The PDK used here is IHP SG13G2 with a modified .lib file: the timing, capacitance and power values were changed, while the .lef, .gds and wire RC files are unchanged. All results below are for the modified .lib, and differ from what the original PDK gives.

--- src/rtl/ps2_host_tx.sv ---
// PS/2 host-to-device transmitter: request-to-send, 11-bit frame clocked by the device,
// ack check and whole-transfer timeout. Lines are driven open-drain via pull-low enables.
module ps2_host_tx #(
    parameter int INHIBIT_CYCLES = 5000,
    parameter int TIMEOUT_CYCLES = 1000000
) (
    input  logic       clk,
    input  logic       rst,
    input  logic       wr_ps2,
    input  logic [7:0] din,
    input  logic       ps2c_in,
    input  logic       ps2d_in,
    output logic       ps2c_oe,
    output logic       ps2d_oe,
    output logic       busy,
    output logic       tx_done_tick,
    output logic       tx_err_tick
);
    localparam int CNT_MAX = (TIMEOUT_CYCLES > INHIBIT_CYCLES) ? TIMEOUT_CYCLES : INHIBIT_CYCLES;
    localparam int CW = $clog2(CNT_MAX + 1);
    localparam logic [CW-1:0] INH_LAST = CW'(INHIBIT_CYCLES - 1);
    localparam logic [CW-1:0] INH_PRE  = CW'(INHIBIT_CYCLES - 2);
    localparam logic [CW-1:0] TO_LAST  = CW'(TIMEOUT_CYCLES - 1);

    typedef enum logic [2:0] {IDLE, RTS, START, DATA, STOP, WAIT_IDLE} state_t;

    state_t          state_reg;
    logic [1:0]      c_filt_reg;
    logic            c_level_reg;
    logic            c_level_next;
    logic            fall;
    logic [1:0]      d_sync_reg;
    logic [8:0]      shift_reg;
    logic [3:0]      n_reg;
    logic [CW-1:0]   cnt_reg;
    logic            ps2c_oe_reg;
    logic            ps2d_oe_reg;
    logic            busy_reg;
    logic            done_reg;
    logic            err_reg;

    // Level only changes after two agreeing samples, so single-cycle glitches are absorbed.
    always_comb begin
        c_level_next = c_level_reg;
        if (c_filt_reg == 2'b11)
            c_level_next = 1'b1;
        else if (c_filt_reg == 2'b00)
            c_level_next = 1'b0;
    end

    assign fall = c_level_reg & ~c_level_next;

    always_ff @(posedge clk) begin
        if (rst) begin
            c_filt_reg  <= 2'b00;
            c_level_reg <= 1'b0;
        end else begin
            c_filt_reg  <= {ps2c_in, c_filt_reg[1]};
            c_level_reg <= c_level_next;
        end
    end

    generate
        for (genvar gi = 0; gi < 2; gi++) begin : g_dsync
            if (gi == 0) begin : g_first
                always_ff @(posedge clk) begin
                    if (rst) d_sync_reg[gi] <= 1'b0;
                    else     d_sync_reg[gi] <= ps2d_in;
                end
            end else begin : g_rest
                always_ff @(posedge clk) begin
                    if (rst) d_sync_reg[gi] <= 1'b0;
                    else     d_sync_reg[gi] <= d_sync_reg[gi-1];
                end
            end
        end
    endgenerate

    always_ff @(posedge clk) begin
        if (rst) begin
            state_reg   <= IDLE;
            shift_reg   <= '0;
            n_reg       <= '0;
            cnt_reg     <= '0;
            ps2c_oe_reg <= 1'b0;
            ps2d_oe_reg <= 1'b0;
            busy_reg    <= 1'b0;
            done_reg    <= 1'b0;
            err_reg     <= 1'b0;
        end else begin
            done_reg <= 1'b0;
            err_reg  <= 1'b0;
            if (state_reg != IDLE && state_reg != RTS && cnt_reg == TO_LAST) begin
                // One budget for the whole frame, measured from clock release
                ps2c_oe_reg <= 1'b0;
                ps2d_oe_reg <= 1'b0;
                err_reg     <= 1'b1;
                state_reg   <= IDLE;
            end else begin
                case (state_reg)
                    IDLE: begin
                        busy_reg    <= 1'b0;
                        ps2c_oe_reg <= 1'b0;
                        ps2d_oe_reg <= 1'b0;
                        if (wr_ps2 && !busy_reg) begin
                            shift_reg   <= {~^din, din};
                            n_reg       <= '0;
                            cnt_reg     <= '0;
                            ps2c_oe_reg <= 1'b1;
                            busy_reg    <= 1'b1;
                            state_reg   <= RTS;
                        end
                    end
                    RTS: begin
                        if (cnt_reg == INH_LAST) begin
                            ps2c_oe_reg <= 1'b0;
                            ps2d_oe_reg <= 1'b1;
                            cnt_reg     <= '0;
                            state_reg   <= START;
                        end else begin
                            cnt_reg <= cnt_reg + 1'b1;
                            if (cnt_reg == INH_PRE)
                                ps2d_oe_reg <= 1'b1;
                        end
                    end
                    START: begin
                        cnt_reg <= cnt_reg + 1'b1;
                        if (fall) begin
                            ps2d_oe_reg <= ~shift_reg[0];
                            n_reg       <= '0;
                            state_reg   <= DATA;
                        end
                    end
                    DATA: begin
                        cnt_reg <= cnt_reg + 1'b1;
                        if (fall) begin
                            if (n_reg == 4'd8) begin
                                ps2d_oe_reg <= 1'b0;
                                state_reg   <= STOP;
                            end else begin
                                shift_reg   <= shift_reg >> 1;
                                ps2d_oe_reg <= ~shift_reg[1];
                                n_reg       <= n_reg + 1'b1;
                            end
                        end
                    end
                    STOP: begin
                        cnt_reg     <= cnt_reg + 1'b1;
                        ps2d_oe_reg <= 1'b0;
                        if (fall) begin
                            if (!d_sync_reg[1]) begin
                                state_reg <= WAIT_IDLE;
                            end else begin
                                err_reg   <= 1'b1;
                                state_reg <= IDLE;
                            end
                        end
                    end
                    WAIT_IDLE: begin
                        cnt_reg <= cnt_reg + 1'b1;
                        if (c_filt_reg[0] && d_sync_reg[1]) begin
                            done_reg  <= 1'b1;
                            state_reg <= IDLE;
                        end
                    end
                    default: state_reg <= IDLE;
                endcase
            end
        end
    end

    assign ps2c_oe      = ps2c_oe_reg;
    assign ps2d_oe      = ps2d_oe_reg;
    assign busy         = busy_reg;
    assign tx_done_tick = done_reg;
    assign tx_err_tick  = err_reg;
endmodule

--- config.mk ---
export PLATFORM = ihp-sg13g2
export DESIGN_NAME = ps2_host_tx
export DESIGN_NICKNAME = d
export VERILOG_FILES = /design/src/rtl/ps2_host_tx.sv
export SDC_FILE = /design/constraint.sdc
export NUM_CORES = 1
export LEC_CHECK = 0
export BUFFER_PORTS_ARGS = -buffer_cell sg13g2_buf_2
export CAP_MARGIN = 20
export CORE_ASPECT_RATIO = 1.2
export CORE_MARGIN = 25
export CORE_UTILIZATION = 45
export DETAILED_ROUTE_END_ITERATION = 12
export GPL_TIMING_DRIVEN = 0
export LIB_FILES = /design/modified/sg13g2_stdcell_typ_1p20V_25C.lib
export SLEW_MARGIN = 10
export SYNTH_ARGS = -nofsm -noshare
export SYNTH_HDL_FRONTEND = slang
export SYNTH_SLANG_ARGS = --single-unit
export TNS_END_PERCENT = 30
--- constraint.sdc ---
create_clock -name clk -period 1.8 [get_ports clk]
set_input_delay 0.09 -clock clk [delete_from_list [all_inputs] [get_ports clk]]
set_output_delay 0.09 -clock clk [all_outputs]
set_load 0.005 [all_outputs]
--- ihp-sg13g2_excerpts/config.mk ---
# Some lines of ihp-sg13g2/config.mk
# The design's config.mk overrides what is set with ?=.
export DONT_USE_CELLS += \
sg13g2_lgcp_1 \
sg13g2_sighold \
sg13g2_slgcp_1 \
sg13g2_dfrbp_2
export IO_PLACER_V ?= Metal2
export IO_PLACER_H ?= Metal3
export CORE_MARGIN ?= 17.5
export PLACE_DENSITY ?= 0.65
export MIN_ROUTING_LAYER    ?= Metal2
export MAX_ROUTING_LAYER    ?= Metal5
--- ihp-sg13g2_excerpts/tech.lef ---
# Some lines of ihp-sg13g2/lef/sg13g2_tech.lef
LAYER Metal1
  TYPE ROUTING ;
  DIRECTION HORIZONTAL ;
  PITCH 0.42 ;
  WIDTH 0.16 ;
END Metal1
LAYER Metal2
  TYPE ROUTING ;
  DIRECTION VERTICAL ;
  PITCH 0.48 ;
  WIDTH 0.20 ;
END Metal2
LAYER Metal3
  TYPE ROUTING ;
  DIRECTION HORIZONTAL ;
  PITCH 0.42 ;
  WIDTH 0.20 ;
END Metal3
LAYER Metal4
  TYPE ROUTING ;
  DIRECTION VERTICAL ;
  PITCH 0.48 ;
  WIDTH 0.20 ;
END Metal4
LAYER Metal5
  TYPE ROUTING ;
  DIRECTION HORIZONTAL ;
  PITCH 0.42 ;
  WIDTH 0.20 ;
END Metal5
# Some lines of ihp-sg13g2/lef/sg13g2_stdcell.lef
SITE CoreSite
  CLASS CORE ;
  SIZE 0.48 BY 3.78 ;
END CoreSite
--- ihp-sg13g2_excerpts/setRC.tcl ---
# Some lines of ihp-sg13g2/setRC.tcl
# kohm/um and pF/um, for estimates until the routed wires are extracted.
set_layer_rc -layer Metal2 -resistance 2.53519E-03 -capacitance 1.69121E-04
set_layer_rc -layer Metal3 -resistance 1.54329E-03 -capacitance 1.82832E-04
set_layer_rc -layer Metal4 -resistance 6.31424E-04 -capacitance 1.66454E-04
set_layer_rc -layer Metal5 -resistance 6.84051E-04 -capacitance 8.57431E-05
set_wire_rc -signal -resistance 2.07259E-03 -capacitance 1.73072E-04
set_wire_rc -clock -resistance 2.48603E-03 -capacitance 1.44812E-04
--- ihp-sg13g2_excerpts/modified/cells.lib ---
/* modified .lib: these are not the original PDK's values */
/* An excerpt, not the whole library; the values are the modified ones that the flow read. Cells:
   for some kinds of gate, the type with the most instances after synthesis of the first run. Some
   cells of the worst setup path after synthesis of the first run are included. Some of that path's
   arcs have their delay table, with only the index points near the path's slews and loads. Of an
   arc's conditions, only those that set its delay on the path are kept. The other tables are
   samples, cut to their first index points. Everything else is left out. */
/* /design/modified/sg13g2_stdcell_typ_1p20V_25C.lib (modified) */
library (sg13g2_stdcell_typ_1p20V_25C) {
  delay_model : table_lookup;
  capacitive_load_unit (1,pf);
  leakage_power_unit : "1pW";
  time_unit : "1ns";
  voltage_unit : "1V";
  input_threshold_pct_fall : 50;
  input_threshold_pct_rise : 50;
  nom_voltage : 1.2;
  output_threshold_pct_fall : 50;
  output_threshold_pct_rise : 50;
  slew_lower_threshold_pct_fall : 20;
  slew_lower_threshold_pct_rise : 20;
  slew_upper_threshold_pct_fall : 80;
  slew_upper_threshold_pct_rise : 80;
  power_lut_template (POWER_7x7ds1) {
    variable_1 : input_transition_time;
    variable_2 : total_output_net_capacitance;
  }
  lu_table_template (TIMING_DELAY_7x7ds1) {
    variable_1 : input_net_transition;
    variable_2 : total_output_net_capacitance;
  }
  power_lut_template (passive_POWER_7x1ds1) {
    variable_1 : input_transition_time;
  }
  cell (sg13g2_a21oi_1) {
    area : 9.072;
    cell_leakage_power : 64.1071;
    pin (Y) {
      direction : "output";
      function : "!((A1*A2)+B1)";
      timing () {
        related_pin : "A2";
        timing_sense : negative_unate;
        timing_type : combinational;
        cell_fall (TIMING_DELAY_7x7ds1) {
          index_1 ("0.0186, 0.0966");
          index_2 ("0.001, 0.0234, 0.039");
          values ( \
            "0.0306085, 0.0967701, 0.141577", \
            "0.0507676, 0.122908, 0.168087" \
          );
        }
      }
    }
    pin (A1) {
      direction : "input";
      capacitance : 0.00337559;
      rise_capacitance : 0.00334423;
      fall_capacitance : 0.00340695;
    }
    pin (A2) {
      direction : "input";
      capacitance : 0.00341543;
      rise_capacitance : 0.00346732;
      fall_capacitance : 0.00336354;
    }
    pin (B1) {
      direction : "input";
      capacitance : 0.00322368;
      rise_capacitance : 0.00330266;
      fall_capacitance : 0.00314472;
    }
  }
  cell (sg13g2_and2_1) {
    area : 9.072;
    cell_leakage_power : 66.0528;
    pin (X) {
      direction : "output";
      function : "(A*B)";
      timing () {
        related_pin : "A";
        timing_sense : positive_unate;
        timing_type : combinational;
        cell_rise (TIMING_DELAY_7x7ds1) {
          index_1 ("0.0186, 0.0966");
          index_2 ("0.001, 0.0234, 0.039");
          values ( \
            "0.0457453, 0.0932066, 0.123362", \
            "0.0679562, 0.116089, 0.146192" \
          );
        }
      }
    }
    pin (A) {
      direction : "input";
      capacitance : 0.00330533;
      rise_capacitance : 0.00330768;
      fall_capacitance : 0.00330296;
    }
    pin (B) {
      direction : "input";
      capacitance : 0.00329696;
      rise_capacitance : 0.00336635;
      fall_capacitance : 0.00322756;
    }
  }
  cell (sg13g2_buf_1) {
    area : 7.2576;
    cell_leakage_power : 79.4282;
    pin (X) {
      direction : "output";
      function : "A";
    }
    pin (A) {
      direction : "input";
      capacitance : 0.00323665;
      rise_capacitance : 0.0032786;
      fall_capacitance : 0.00319469;
    }
  }
  cell (sg13g2_buf_8) {
    area : 23.5872;
    pin (X) {
      direction : "output";
      function : "A";
      timing () {
        related_pin : "A";
        timing_sense : positive_unate;
        timing_type : combinational;
        cell_rise (TIMING_DELAY_7x7ds1) {
          index_1 ("0.174, 0.3294");
          index_2 ("0.001, 0.1872");
          values ( \
            "0.0922553, 0.15152", \
            "0.119998, 0.182744" \
          );
        }
      }
    }
    pin (A) {
      direction : "input";
      capacitance : 0.0122491;
      rise_capacitance : 0.0124537;
      fall_capacitance : 0.0120445;
    }
  }
  cell (sg13g2_dfrbpq_1) {
    area : 48.9888;
    cell_leakage_power : 275.679;
    pin (Q) {
      direction : "output";
      function : "IQ";
      timing () {
        related_pin : "CLK";
        timing_sense : non_unate;
        timing_type : rising_edge;
        cell_fall (TIMING_DELAY_7x7ds1) {
          index_1 ("0.0186, 0.0966");
          index_2 ("0.001, 0.0234, 0.039");
          values ( \
            "0.0987424, 0.133836, 0.155988", \
            "0.122812, 0.157986, 0.180226" \
          );
        }
      }
    }
    pin (CLK) {
      direction : "input";
      capacitance : 0.00426531;
      rise_capacitance : 0.0045728;
      fall_capacitance : 0.00390656;
      internal_power () {
        rise_power (passive_POWER_7x1ds1) {
          index_1 ("0.0186, 0.0966");
          values ( \
            "0.0134771, 0.0130058" \
          );
        }
      }
    }
    pin (D) {
      direction : "input";
      capacitance : 0.00218621;
      rise_capacitance : 0.00217068;
      fall_capacitance : 0.00220177;
    }
    pin (RESET_B) {
      direction : "input";
      capacitance : 0.00783346;
      rise_capacitance : 0.00784875;
      fall_capacitance : 0.00782071;
    }
    ff (IQ,IQN) {
      clear : "RESET_B'";
      clocked_on : "CLK";
      next_state : "D";
    }
  }
  cell (sg13g2_inv_1) {
    area : 5.4432;
    cell_leakage_power : 35.9118;
    pin (Y) {
      direction : "output";
      function : "!(A)";
      timing () {
        related_pin : "A";
        timing_sense : negative_unate;
        timing_type : combinational;
        cell_rise (TIMING_DELAY_7x7ds1) {
          index_1 ("0.0186, 0.0966");
          index_2 ("0.001, 0.0234");
          values ( \
            "0.0234438, 0.0967825", \
            "0.0454101, 0.145212" \
          );
        }
      }
    }
    pin (A) {
      direction : "input";
      capacitance : 0.00318287;
      rise_capacitance : 0.00324031;
      fall_capacitance : 0.00312544;
    }
  }
  cell (sg13g2_mux2_1) {
    area : 18.144;
    cell_leakage_power : 201.998;
    pin (X) {
      direction : "output";
      function : "(!S*A0)+(S*A1)";
      timing () {
        related_pin : "A0";
        timing_sense : positive_unate;
        timing_type : combinational;
        cell_rise (TIMING_DELAY_7x7ds1) {
          index_1 ("0.0186, 0.0966, 0.174");
          index_2 ("0.001, 0.0234, 0.039");
          values ( \
            "0.0590995, 0.111927, 0.145133", \
            "0.0856657, 0.138743, 0.172021", \
            "0.103744, 0.157489, 0.190874" \
          );
        }
      }
    }
    pin (A0) {
      direction : "input";
      capacitance : 0.00328105;
      rise_capacitance : 0.00333115;
      fall_capacitance : 0.00323093;
    }
    pin (A1) {
      direction : "input";
      capacitance : 0.00340384;
      rise_capacitance : 0.00345374;
      fall_capacitance : 0.00335394;
    }
    pin (S) {
      direction : "input";
      capacitance : 0.00595937;
      rise_capacitance : 0.00601398;
      fall_capacitance : 0.00590476;
    }
  }
  cell (sg13g2_nand2_1) {
    area : 7.2576;
    cell_leakage_power : 47.9349;
    pin (Y) {
      direction : "output";
      function : "!(A*B)";
    }
    pin (A) {
      direction : "input";
      capacitance : 0.00398258;
      rise_capacitance : 0.00404014;
      fall_capacitance : 0.00392502;
    }
    pin (B) {
      direction : "input";
      capacitance : 0.00410981;
      rise_capacitance : 0.00427252;
      fall_capacitance : 0.00394708;
    }
  }
  cell (sg13g2_nand4_1) {
    area : 10.8864;
    pin (Y) {
      direction : "output";
      function : "!(A*B*C*D)";
      timing () {
        related_pin : "C";
        timing_sense : negative_unate;
        timing_type : combinational;
        cell_fall (TIMING_DELAY_7x7ds1) {
          index_1 ("0.0966, 0.174, 0.3294");
          index_2 ("0.001, 0.0234, 0.039");
          values ( \
            "0.0912108, 0.249779, 0.356723", \
            "0.106804, 0.272458, 0.380006", \
            "0.129836, 0.313192, 0.424174" \
          );
        }
      }
    }
    pin (A) {
      direction : "input";
      capacitance : 0.00396202;
      rise_capacitance : 0.00400541;
      fall_capacitance : 0.00391862;
    }
    pin (B) {
      direction : "input";
      capacitance : 0.00415427;
      rise_capacitance : 0.00428763;
      fall_capacitance : 0.00402089;
    }
    pin (C) {
      direction : "input";
      capacitance : 0.00418012;
      rise_capacitance : 0.00433102;
      fall_capacitance : 0.00402921;
    }
    pin (D) {
      direction : "input";
      capacitance : 0.00413909;
      rise_capacitance : 0.00430735;
      fall_capacitance : 0.00397084;
    }
  }
  cell (sg13g2_nor2_1) {
    area : 7.2576;
    cell_leakage_power : 50.5833;
    pin (Y) {
      direction : "output";
      function : "!(A+B)";
      internal_power () {
        related_pin : "B";
        rise_power (POWER_7x7ds1) {
          index_1 ("0.0186, 0.0966");
          index_2 ("0.001, 0.0234, 0.039");
          values ( \
            "0.00302731, 0.00359354, 0.00359694", \
            "0.00291426, 0.00325026, 0.0032984" \
          );
        }
      }
    }
    pin (A) {
      direction : "input";
      capacitance : 0.00331434;
      rise_capacitance : 0.00328328;
      fall_capacitance : 0.00334541;
    }
    pin (B) {
      direction : "input";
      capacitance : 0.00318178;
      rise_capacitance : 0.00326212;
      fall_capacitance : 0.00310142;
    }
  }
  cell (sg13g2_nor4_2) {
    area : 21.7728;
    pin (Y) {
      direction : "output";
      function : "!(A+B+C+D)";
      timing () {
        related_pin : "A";
        timing_sense : negative_unate;
        timing_type : combinational;
        cell_rise (TIMING_DELAY_7x7ds1) {
          index_1 ("0.0186, 0.0966, 0.174");
          index_2 ("0.001, 0.0468");
          values ( \
            "0.101196, 0.351364", \
            "0.124361, 0.375029", \
            "0.139516, 0.392805" \
          );
        }
      }
    }
    pin (A) {
      direction : "input";
      capacitance : 0.00627718;
      rise_capacitance : 0.00620466;
      fall_capacitance : 0.00634969;
    }
    pin (B) {
      direction : "input";
      capacitance : 0.0062317;
      rise_capacitance : 0.00621279;
      fall_capacitance : 0.00625061;
    }
    pin (C) {
      direction : "input";
      capacitance : 0.00618255;
      rise_capacitance : 0.00621316;
      fall_capacitance : 0.00615193;
    }
    pin (D) {
      direction : "input";
      capacitance : 0.00603203;
      rise_capacitance : 0.00623336;
      fall_capacitance : 0.00583069;
    }
  }
  cell (sg13g2_o21ai_1) {
    area : 9.072;
    cell_leakage_power : 68.3856;
    pin (Y) {
      direction : "output";
      function : "!((A1+A2)*B1)";
      timing () {
        related_pin : "B1";
        timing_sense : negative_unate;
        timing_type : combinational;
        when : "(!A1 * A2)";
        cell_rise (TIMING_DELAY_7x7ds1) {
          index_1 ("0.0186, 0.0966");
          index_2 ("0.001, 0.0234, 0.039, 0.0648");
          values ( \
            "0.0188721, 0.0747814, 0.112429, 0.174605", \
            "0.0359942, 0.106024, 0.14449, 0.206806" \
          );
        }
      }
    }
    pin (A1) {
      direction : "input";
      capacitance : 0.00421444;
      rise_capacitance : 0.00433023;
      fall_capacitance : 0.00409865;
    }
    pin (A2) {
      direction : "input";
      capacitance : 0.00417575;
      rise_capacitance : 0.00440942;
      fall_capacitance : 0.00394207;
    }
    pin (B1) {
      direction : "input";
      capacitance : 0.00401204;
      rise_capacitance : 0.00412453;
      fall_capacitance : 0.00389955;
    }
  }
  cell (sg13g2_or2_1) {
    area : 9.072;
    cell_leakage_power : 66.6391;
    pin (X) {
      direction : "output";
      function : "(A+B)";
    }
    pin (A) {
      direction : "input";
      capacitance : 0.00286375;
      rise_capacitance : 0.00285279;
      fall_capacitance : 0.0028747;
    }
    pin (B) {
      direction : "input";
      capacitance : 0.00266466;
      rise_capacitance : 0.00272479;
      fall_capacitance : 0.00260451;
    }
  }
  cell (sg13g2_or4_1) {
    area : 14.5152;
    pin (X) {
      direction : "output";
      function : "(A+B+C+D)";
      timing () {
        related_pin : "B";
        timing_sense : positive_unate;
        timing_type : combinational;
        cell_fall (TIMING_DELAY_7x7ds1) {
          index_1 ("0.0966, 0.174");
          index_2 ("0.001, 0.0234, 0.039");
          values ( \
            "0.147574, 0.209408, 0.238815", \
            "0.161636, 0.223903, 0.253477" \
          );
        }
      }
    }
    pin (A) {
      direction : "input";
      capacitance : 0.00300191;
      rise_capacitance : 0.00301718;
      fall_capacitance : 0.00298663;
    }
    pin (B) {
      direction : "input";
      capacitance : 0.00289669;
      rise_capacitance : 0.00293741;
      fall_capacitance : 0.00285599;
    }
    pin (C) {
      direction : "input";
      capacitance : 0.00285869;
      rise_capacitance : 0.00291783;
      fall_capacitance : 0.00279957;
    }
    pin (D) {
      direction : "input";
      capacitance : 0.00276346;
      rise_capacitance : 0.00288442;
      fall_capacitance : 0.00264249;
    }
  }
  cell (sg13g2_tiehi) {
    area : 7.2576;
    cell_leakage_power : 26.1297;
    pin (L_HI) {
      direction : "output";
      function : "1";
    }
  }
  cell (sg13g2_xnor2_1) {
    area : 14.5152;
    cell_leakage_power : 130.494;
    pin (Y) {
      direction : "output";
      function : "!(A^B)";
      timing () {
        related_pin : "A";
        timing_sense : non_unate;
        timing_type : combinational;
        cell_rise (TIMING_DELAY_7x7ds1) {
          index_1 ("0.0186, 0.0966");
          index_2 ("0.001, 0.0234, 0.039");
          values ( \
            "0.0614676, 0.210649, 0.312272", \
            "0.0925897, 0.246999, 0.349033" \
          );
        }
      }
      internal_power () {
        related_pin : "B";
        rise_power (POWER_7x7ds1) {
          index_1 ("0.0186, 0.0966, 0.174");
          index_2 ("0.001, 0.0234, 0.039");
          values ( \
            "0.0120911, 0.0120408, 0.0117665", \
            "0.0115786, 0.0118182, 0.01176", \
            "0.011587, 0.0118394, 0.0117558" \
          );
        }
      }
    }
    pin (A) {
      direction : "input";
      capacitance : 0.00579044;
      rise_capacitance : 0.00582463;
      fall_capacitance : 0.00575626;
    }
    pin (B) {
      direction : "input";
      capacitance : 0.00524096;
      rise_capacitance : 0.0052629;
      fall_capacitance : 0.00521902;
    }
  }
}
(results with the modified .lib)
== Word-level counts from Yosys, hierarchy flattened ==
Cells that the tools add are included.

* Register bits: 46
* Input bits: 13
* Output and inout bits: 5
* Word-level logic and storage cells: 103

* Add/subtract/negate cells: 2
* Eq/ne operators: 20
* Mux-type cells: 37
* Bitwise operators: 6
* Reductions and logical operators: 25

{| class="wikitable"
|+ Operator list
! cell !! count
|-
| $pmux 20 s3 || 1
|-
| $eq 20x13->1 const B || 2
|-
| $mux 20 || 2
|-
| $mux 9 || 3
|-
| $mux 3 || 8
|-
| $add 20x1->20 const B || 1
|-
| $eq 20x20->1 const B || 1
|-
| $pmux 3 s6 || 1
|-
| $pmux 9 s2 || 1
|-
| $mux 4 || 4
|-
| $ne 2x2->1 const B || 8
|-
| $mux 1 || 14
|-
| $pmux 4 s3 || 1
|-
| $reduce_bool 3->1 || 3
|-
| $reduce_xnor 8->1 || 1
|-
| $reduce_and 7->1 || 1
|-
| $eq 3x2->1 const B || 2
|-
| $eq 3x3->1 const B || 2
|-
| $reduce_and 6->1 || 1
|-
| $not 1->1 || 5
|-
| $reduce_and 5->1 || 1
|-
| $add 4x1->4 const B || 1
|-
| $eq 4x4->1 const B || 1
|-
| $logic_and 1x1->1 || 4
|-
| 18 further kinds || 21
|}

== Depth between registers and ports, before layout ==
Gate-level depths: netlist of the first run.

* Word-level depth: 8
* Depth in mapped cells: 8
* Mapped depth without buffers: 6

== Worst setup path after synthesis of the first run ==
No wires, ideal clock.

* Kind: flip-flop to flip-flop
* Start point: register cnt_reg[10]
* End point: register shift_reg[8]
* Data arrival time: 0.990 ns
* Data required time: 1.723 ns
* Setup slack: 0.733 ns
* Stages on the path, launching flop included: 9
* Path buffers: 2
* Cells stage by stage: dfrbpq_1 nor4_2 nand4_1 or4_1 buf_4 o21ai_1 buf_8 nand3b_1 a21oi_1

* Longest elaborated chain between the ends: 4

{| class="wikitable"
|+ RTL lines
! element !! line !! text
|-
| from (decl) || 35 || <nowiki>logic [CW-1:0] cnt_reg;</nowiki>
|-
| from (signal assigned) || 121 || <nowiki>cnt_reg <= cnt_reg + 1'b1;</nowiki>
|-
| from (signal assigned) || 127 || <nowiki>cnt_reg <= cnt_reg + 1'b1;</nowiki>
|-
| from (signal assigned) || 135 || <nowiki>cnt_reg <= cnt_reg + 1'b1;</nowiki>
|-
| $eq 20x20->1 || 93 || <nowiki>if (state_reg != IDLE && state_reg != RTS && cnt_reg == TO_LAST) begin</nowiki>
|-
| $logic_and 1x1->1 || 93 ||
|-
| $not 1->1 (no line) || n/a ||
|-
| $reduce_and 5->1 (no line) || n/a ||
|-
| to (signal assigned) || 106 || <nowiki>shift_reg <= {~^din, din};</nowiki>
|-
| to (signal assigned) || 141 || <nowiki>shift_reg <= shift_reg >> 1;</nowiki>
|-
| to (decl) || 33 || <nowiki>logic [8:0] shift_reg;</nowiki>
|}

Every way passes these cells.
A chain may end at the register's enable or synchronous reset.

== Worst setup path after layout of the first run ==
* Start point: register cnt_reg[10]
* End point: register shift_reg[5]

Same word-level chain as after synthesis.

== The excerpt's cells in the synthesized netlist of the first run ==
{| class="wikitable"
|+ Cells by type
! cell !! count !! area of all instances (µm²)
|-
| dfrbpq_1 || 46 || 2,253.5
|-
| nor2_1 || 34 || 246.8
|-
| nand2_1 || 21 || 152.4
|-
| a21oi_1 || 15 || 136.1
|-
| xnor2_1 || 14 || 203.2
|-
| and2_1 || 14 || 127.0
|-
| mux2_1 || 10 || 181.4
|-
| inv_1 || 10 || 54.4
|-
| buf_1 || 9 || 65.3
|-
| nand4_1 || 8 || 87.1
|-
| o21ai_1 || 7 || 63.5
|-
| or2_1 || 4 || 36.3
|-
| buf_8 || 2 || 47.2
|-
| nor4_2 || 1 || 21.8
|-
| or4_1 || 1 || 14.5
|-
| tiehi || 1 || 7.3
|-
| other types (19) || 97 || 1,117.5
|-
| all cells || 294 || 4,815.3
|}

== Worst setup path after synthesis of the first run, arc by arc ==
No wires, ideal clock.

* Kind: flip-flop to flip-flop
* Launch clock arrival: 0.0000 ns

{| class="wikitable"
|+ Arc by arc
! cell !! timing arc !! edges !! slew at the input (ns) !! fanout !! output load (pF) !! cell delay (ns)
|-
| dfrbpq_1 || CLK->Q || rise->fall || 0.0000 || 4 || 0.0194 || 0.1219
|-
| nor4_2 || A->Y || fall->rise || 0.0431 || 2 || 0.0086 || 0.1500
|-
| nand4_1 || C->Y || rise->fall || 0.1227 || 3 || 0.0103 || 0.1630
|-
| or4_1 || B->X || fall->fall || 0.1328 || 1 || 0.0051 || 0.1654
|-
| buf_4 || A->X || fall->fall || 0.0349 || 7 || 0.0271 || 0.0690
|-
| o21ai_1 || B1->Y || fall->rise || 0.0280 || 9 || 0.0342 || 0.1047
|-
| buf_8 || A->X || rise->rise || 0.2625 || 10 || 0.0336 || 0.1188
|-
| nand3b_1 || A_N->Y || rise->rise || 0.0319 || 1 || 0.0035 || 0.0589
|-
| a21oi_1 || A2->Y || rise->fall || 0.0345 || 1 || 0.0022 || 0.0383
|}

* Data arrival time: 0.9900 ns
* Data required time: 1.7226 ns
* Setup slack: 0.7326 ns

(results with the modified .lib)
==> impl_results.md, run 1 <==
* Status: finished clean
* Avg Cell Area, Syn at 16.38 µm²
* WHS at 0.01754 ns
* Arrival time worst endpoint at 1.59 ns
* Total global-route track usage at a little under 5%
* Diodes inserted at 0
* Final setup violating endpoints at 0
* Die Ht at 163.3 µm
* Area occupied by multi-input gates at 2373 µm²
* Final instance area at 5541 µm²
* Mapped Cells at 294
* Most frequent cell after synthesis: dfrbpq_1
* Io pins at 18
* Critical path class: reg2reg
* Setup Skew at 0.004236 ns
* Area contributors post-synth: dfrbpq_1 47%, nor2_1 5.1%, xnor2_1 4.2%
* Clock Tree Root: buf_4
* Biggest area consumer among synthesized cells: dfrbpq_1
* Top FF cell, synth: dfrbpq_1
* Routability cong. at 0.4546
* Netlist cell types at 35
* Final setup TNS at 0 ns
* Clock sink count at 46
* CP Capture Type: flop
* Post-cts sizing count at 0
* Fin. Hold Viols at 0
* FF+latch area at 2253 µm²
* Filler Cells Inserted at 579
* Pins over their fanout limit at 0
* Power Total at 2542 µW
* Final HPWL DP at 6.386 mm
* Total CTS buffers at 9
* Core ar. at 10,260 µm²
* DRC at 0
* Max reg flops at 20
* # Post-CTS Setup Buffers at 0
* RSZ-0062 raised after global routing: false
* Slew of the pin with the lowest slew margin at 0.3206 ns
* Static leakage at 0.1517 µW
* Synthesis Warnings at 1
* First-pass GRT wire length at 13.29 mm
* DR pass1 iterations at 4
* Initial Utilization at between 40 and 50%
* CP max-delay cell: nand4_1
* Most used cell, CP: buf_1
* Cell Rows at 29
* Worst min-delay path class: in2reg
* Worst-skew pair later-pin latency at 0.20 ns
* Final WL at between 8 and 9 mm
* Via Count at 2,189
* Ratio of cells with drive above 1 in the final layout at a little under an eighth
* Clk slew on worst S/H paths at about 0.04 ns
* Initial antenna violation count at 0
* Post-Place Cell Area at 5376 µm²
* Post-layout nets at 392
* #FFs+latches synth at 46
* Cell Pwr Density at 458.7 nW/µm²
* Period utilization at 81.69%
* Worst relative slew slack at 87.22%
* Register area share after synthesis at a little under half
* Post-DRT Antenna Nets at 0
* IO Port Bufs at 17
* Clock period minus worst slack at between 1 and 1.5 ns
* Max-cap viol count at 0
* Die width at ~140 µm
* Post-synth top cells: 46 x dfrbpq_1, 34 x nor2_1, 21 x nand2_1
* Syn-to-layout area delta at 15.07%
* Worst EP required at 1.92 ns
* DR iter-0 viols at between 150 and 200
* Largest net degree at the start of global routing at 9
* Routed length per placed instance at 21.67 µm
* Vias in the first global route at 2,240
* Die area at 23,590 µm²
* # Taps at 0
* Clk buf depth at 2
* Layout Utilization at approximately 54%
* Critical-path maximum fanout at 8
* Startpoint type of the worst setup path: flop
* Via/cell ratio at 5.776
* Mapped Area at 4815 µm²
* H-tree depth at 3
* Max Clk Rate at 680.1 MHz
* Cell Chain, Critical Path: nor4_2 -> nand4_1 -> or4_1 -> buf_4 -> o21ai_1 -> buf_1 -> buf_8 -> buf_1 -> nor2_1 -> nor3_2
* CTS tree: built
* Peak supply drop at 0.005684 V
* Max incr delay on CP at 0.21 ns
* Share of the synthesized area in the top cell type at 46.80%
* Grt ovf at 0
* Slew Limit Fails at 0
-- critical path: cells and delay by family, from the launching register on --
family | cells | cell delay, ns
AND/OR/NAND/NOR | 5 | 0.71
AO/OA/AOI/OAI | 1 | 0.06
flip-flops | 1 | 0.14
buffers and inverters | 4 | 0.48
-- layout make-up --
| cell class | instances | share of cell area, % |
|---|---|---|
| flip-flops and latches | 46 | 40.67 |
| repair buffers | 29 | 4.519 |
| tie cells | 46 | 6.025 |
| inverters | 10 | 0.9823 |
| plain buffers | 12 | 2.292 |
| clock buffers | 11 | 2.685 |
| multi-input cells | 225 | 42.83 |
-- placed cells by master (no fill, tap or decap), types with 2 or more instances in the layout --
master    netlist  routed
a21o_1          2       2
a21oi_1        15      15
a221oi_1        4       4
a22oi_1         4       4
and2_1         14      14
and3_1          4       4
and4_1          2       2
buf_1           9      20
buf_2           0      19
buf_4           1      10
buf_8           2       2
dfrbpq_1       46      46
inv_1          10      10
mux2_1         10      10
nand2_1        21      21
nand2b_1        5       5
nand3_1        13      13
nand3b_1        4       4
nand4_1         8       8
nor2_1         34      34
nor2b_1        20      20
nor3_1          8       8
nor3_2          9       9
nor4_1          5       5
o21ai_1         7       7
or2_1           4       4
or3_1           2       2
tiehi           1      46
xnor2_1        14      14
xor2_1         10      10
-- path summary, 6_finish.rpt --
| check | from | to | slack (ns) | cells past startpoint |
|---|---|---|---|---|
| setup / recovery | cnt_reg[10]$_SDFFE_PP0P_ | shift_reg[5]$_SDFFE_PP0P_ | 0.33 | 10 |
| hold / removal | ps2d_in | d_sync_reg[0]$_SDFF_PP0_ | 0.02 | 2 |
| setup reg to reg | cnt_reg[10]$_SDFFE_PP0P_ | shift_reg[5]$_SDFFE_PP0P_ | 0.33 | 10 |
| hold reg to reg | d_sync_reg[0]$_SDFF_PP0_ | d_sync_reg[1]$_SDFF_PP0_ | 0.18 | 1 |
-- logic make-up after synthesis --
family	Yosys count	synth area share (%)
and+or+nand+nor	159	31.50
DFF	46	46.80
AOI/OAI and AO/OA	32	6.779
xor gates and xnor gates	24	7.235
buffers and inverters	22	3.768
muxes	10	3.768
other	1	0.1507
-- timing repair --
item                                    4_1_cts  5_1_grt
hold endpoints to repair                      0        1
endpoints found under the setup margin        0        0
hold buffers                                  0        1
-- per-stage QoR --
stage | setup slack [ns] | std cells
2_1_floorplan | 0.7326 | 339
3_3_place_gp | 0.5261 | 356
3_5_place_dp | 0.3371 | 367
4_1_cts | 0.3232 | 378
5_1_grt | 0.1830 | 379
6_report | 0.3296 | 379
-- routing by layer --
layer	wire [µm]	vias up	track usage, %
Metal5	0	-	0
Metal4	363	0	0.4326
Metal3	3309	59	7.116
Metal2	4540	963	13.22
Metal1	-	1167	-
-- power breakdown --
group	internal, µW	switching, µW	total (µW)
logic	97.1	97.4	195
clock network	300	303	604
registers	1730	14.2	1740
Note: power is estimated with default switching activity, not from simulation.
==> run 2: changes to the inputs <==
==> constraint.sdc (replaced) <==
create_clock -name clk -period 1.4 [get_ports clk]
set_input_delay 0.07 -clock clk [delete_from_list [all_inputs] [get_ports clk]]
set_output_delay 0.07 -clock clk [all_outputs]
set_load 0.005 [all_outputs]
(results with the modified .lib)
==> impl_results.md, run 2 (synthesized netlist as in run 1, its figures left out) <==
* Pins over their fanout limit at 0
* Max incr delay on CP at 0.18 ns
* Total CTS buffers at 9
* Grt ovf at 0
* Largest net degree at the start of global routing at 9
* Total global-route track usage at 4.983%
* Worst-skew pair later-pin latency at 0.19 ns
* Worst reg-to-reg path cell count at 10
* Metal2 Resource Use GR at 13.16%
* Syn-to-layout area delta at 15.94%
* Io pins at 18
* Clock Tree Root: buf_4
* Crit path from: cnt_reg[15]$_SDFFE_PP0P_
* Routed length per placed instance at 21.58 µm
* WL Metal2 at 4.515 mm
* Worst hold path cell count at 5
* Clock sink count at 46
* Worst min-delay path class: in2reg
* Slew Limit Fails at 0
* Period utilization at 91.52%
* Cell family with most CP delay: simple AND/OR/NAND/NOR gates
* First-pass GRT wire length at 13.33 mm
* Routability cong. at 0.4546
* Critical path class: reg2reg
* FF+latch area at 2253 µm²
* Critical-path maximum fanout at 8
* Cell Chain, Critical Path: nor4_2 -> nand4_1 -> or4_1 -> buf_4 -> o21ai_1 -> buf_4 -> buf_8 -> buf_2 -> nor2_1 -> nor3_2
* Static leakage at approximately 0.15 µW
* Metal4 wire length at ~450 µm
* Worst EP required at 1.51 ns
* Initial Utilization at between 40% and 50%
* CP Buf/Inv Count at 4
* Area occupied by multi-input gates at 2373 µm²
* Number of cells on the critical path at 10
* Peak supply drop at 0.007415 V
* Via Count at about 2,200
* CP max-delay cell: nor4_2
* Startpoint type of the worst setup path: flop
* Filler Cells Inserted at 577
* RSZ-0062 raised after global routing: false
* Final setup TNS at 0 ns
* Clock period minus worst slack at 1.281 ns
* GR peak layer: Metal2
* Clk buf depth at 2
* Vias in the first global route at between 2,000 and 2,500
* Worst relative slew slack at between 80 and 90%
* Diodes inserted at 0
* Max reg flops at 20
* Placed Cells at 367
* Most used cell, CP: buf_4
* Clk slew on worst S/H paths at 0.04 ns
* WHS at 0.1125 ns
* CTS tree: built
* Die width at 144.4 µm
* Grt Metal4 use at 0.4326%
* Cell Rows at 29
* Ratio of cells with drive above 1 in the final layout at 12.57%
* Die Ht at 163.3 µm
* CP Capture Type: flop
* H-tree depth at 3
* Post-layout nets at 395
* Slew of the pin with the lowest slew margin at 0.3210 ns
* Setup Skew at 0.004383 ns
* Core ar. at roughly 10,000 µm²
* Hold Startpoint: din[0]
* Max-cap viol count at 0
* Metal3 GRT Util at ~7.2%
* Via/cell ratio at 5.738
* Final cell count without fillers at 382
* Arrival time worst endpoint at 1.40 ns
* Final WL at a little over 8 mm
* Post-DRT Antenna Nets at 0
* IO Port Bufs at 17
* Layout Utilization at between 50 and 60%
* DRC at 0
* Worst reg2reg path startpoint: cnt_reg[15]$_SDFFE_PP0P_
* Final setup violating endpoints at 0
* DR iter-0 viols at 175
* Cell Pwr Density at 585.9 nW/µm²
* Status: finished clean
* DR WL Metal3 at 3.263 mm
* Fin. Hold Viols at 0
* Max Clk Rate at around 780 MHz
* Die area at 23,590 µm²
* Final HPWL DP at 6.386 mm
* DR pass1 iterations at 4
* Commonest cells after routing, fill and taps aside: 46 x dfrbpq_1, 46 x tiehi, 34 x nor2_1, 21 x nand2_1, 21 x buf_2
* Initial antenna violation count at 0
* # Taps at 0
## run 2: cell count changes in the layout (fill, tap and decap cells not counted)
cell,before,now
dlygate4sd3_1,1,2
buf_2,19,21
buf_4,10,11
buf_1,20,19
## run 2: layer usage
| layer | part of all wire [%] | up-vias |
|---|---|---|
| Metal3 | 40 | 68 |
| Metal5 | 0.12 | - |
| Metal2 | 55 | 948 |
| Metal4 | 5.5 | 4 |
| Metal1 | - | 1172 |
## run 2: through the flow
stage / instance area (µm²) / setup slack (ns) / total power, µW
finish: 5583 / 0.1188 / 3271
CTS: 5567 / 0.03495 / 3287
detailed placement: 5376 / -0.06289 / 2514
global route: 5583 / 0.02158 / 3356
floorplan: 5142 / 0.3326 / 2448
global placement: 5296 / 0.1261 / 2503
## run 2: cell type report
class | count | share of cell area (%)
plain buffers | 12 | 2.275
clock buffers | 11 | 2.665
inverters | 10 | 0.9750
multi-input cells | 225 | 42.51
flip-flops and latches | 46 | 40.36
tie cells | 46 | 5.980
repair buffers | 32 | 5.232
## run 2: final timing paths
| check | endpoint | slack, ns |
|---|---|---|
| max | shift_reg[5]$_SDFFE_PP0P_ | 0.12 |
| max reg2reg | shift_reg[5]$_SDFFE_PP0P_ | 0.12 |
| min | shift_reg[0]$_SDFFE_PP0P_ | 0.11 |
| min reg2reg | d_sync_reg[1]$_SDFF_PP0_ | 0.18 |
## run 2: tightest hold or removal path, stage by stage
cell and delay [ns]:
buf_2 0.05, nand2_1 0.03, o21ai_1 0.03, nor2_1 0.07, nor3_2 0.04
## run 2: what timing repair did
| item | CTS | global route |
|---|---|---|
| gates resized for setup | 1 | 3 |
| endpoints found under the setup margin | 7 | 9 |
| endpoints found under the hold margin | 2 | 0 |
| setup buffers | 1 | 1 |
| hold buffers | 2 | 0 |
| pin swaps | 1 | 2 |
## run 2: report_power, final
part	switching (µW)	internal [µW]	total, µW
registers	18.1	2220	2240
logic	126	130	256
clock network	387	386	774
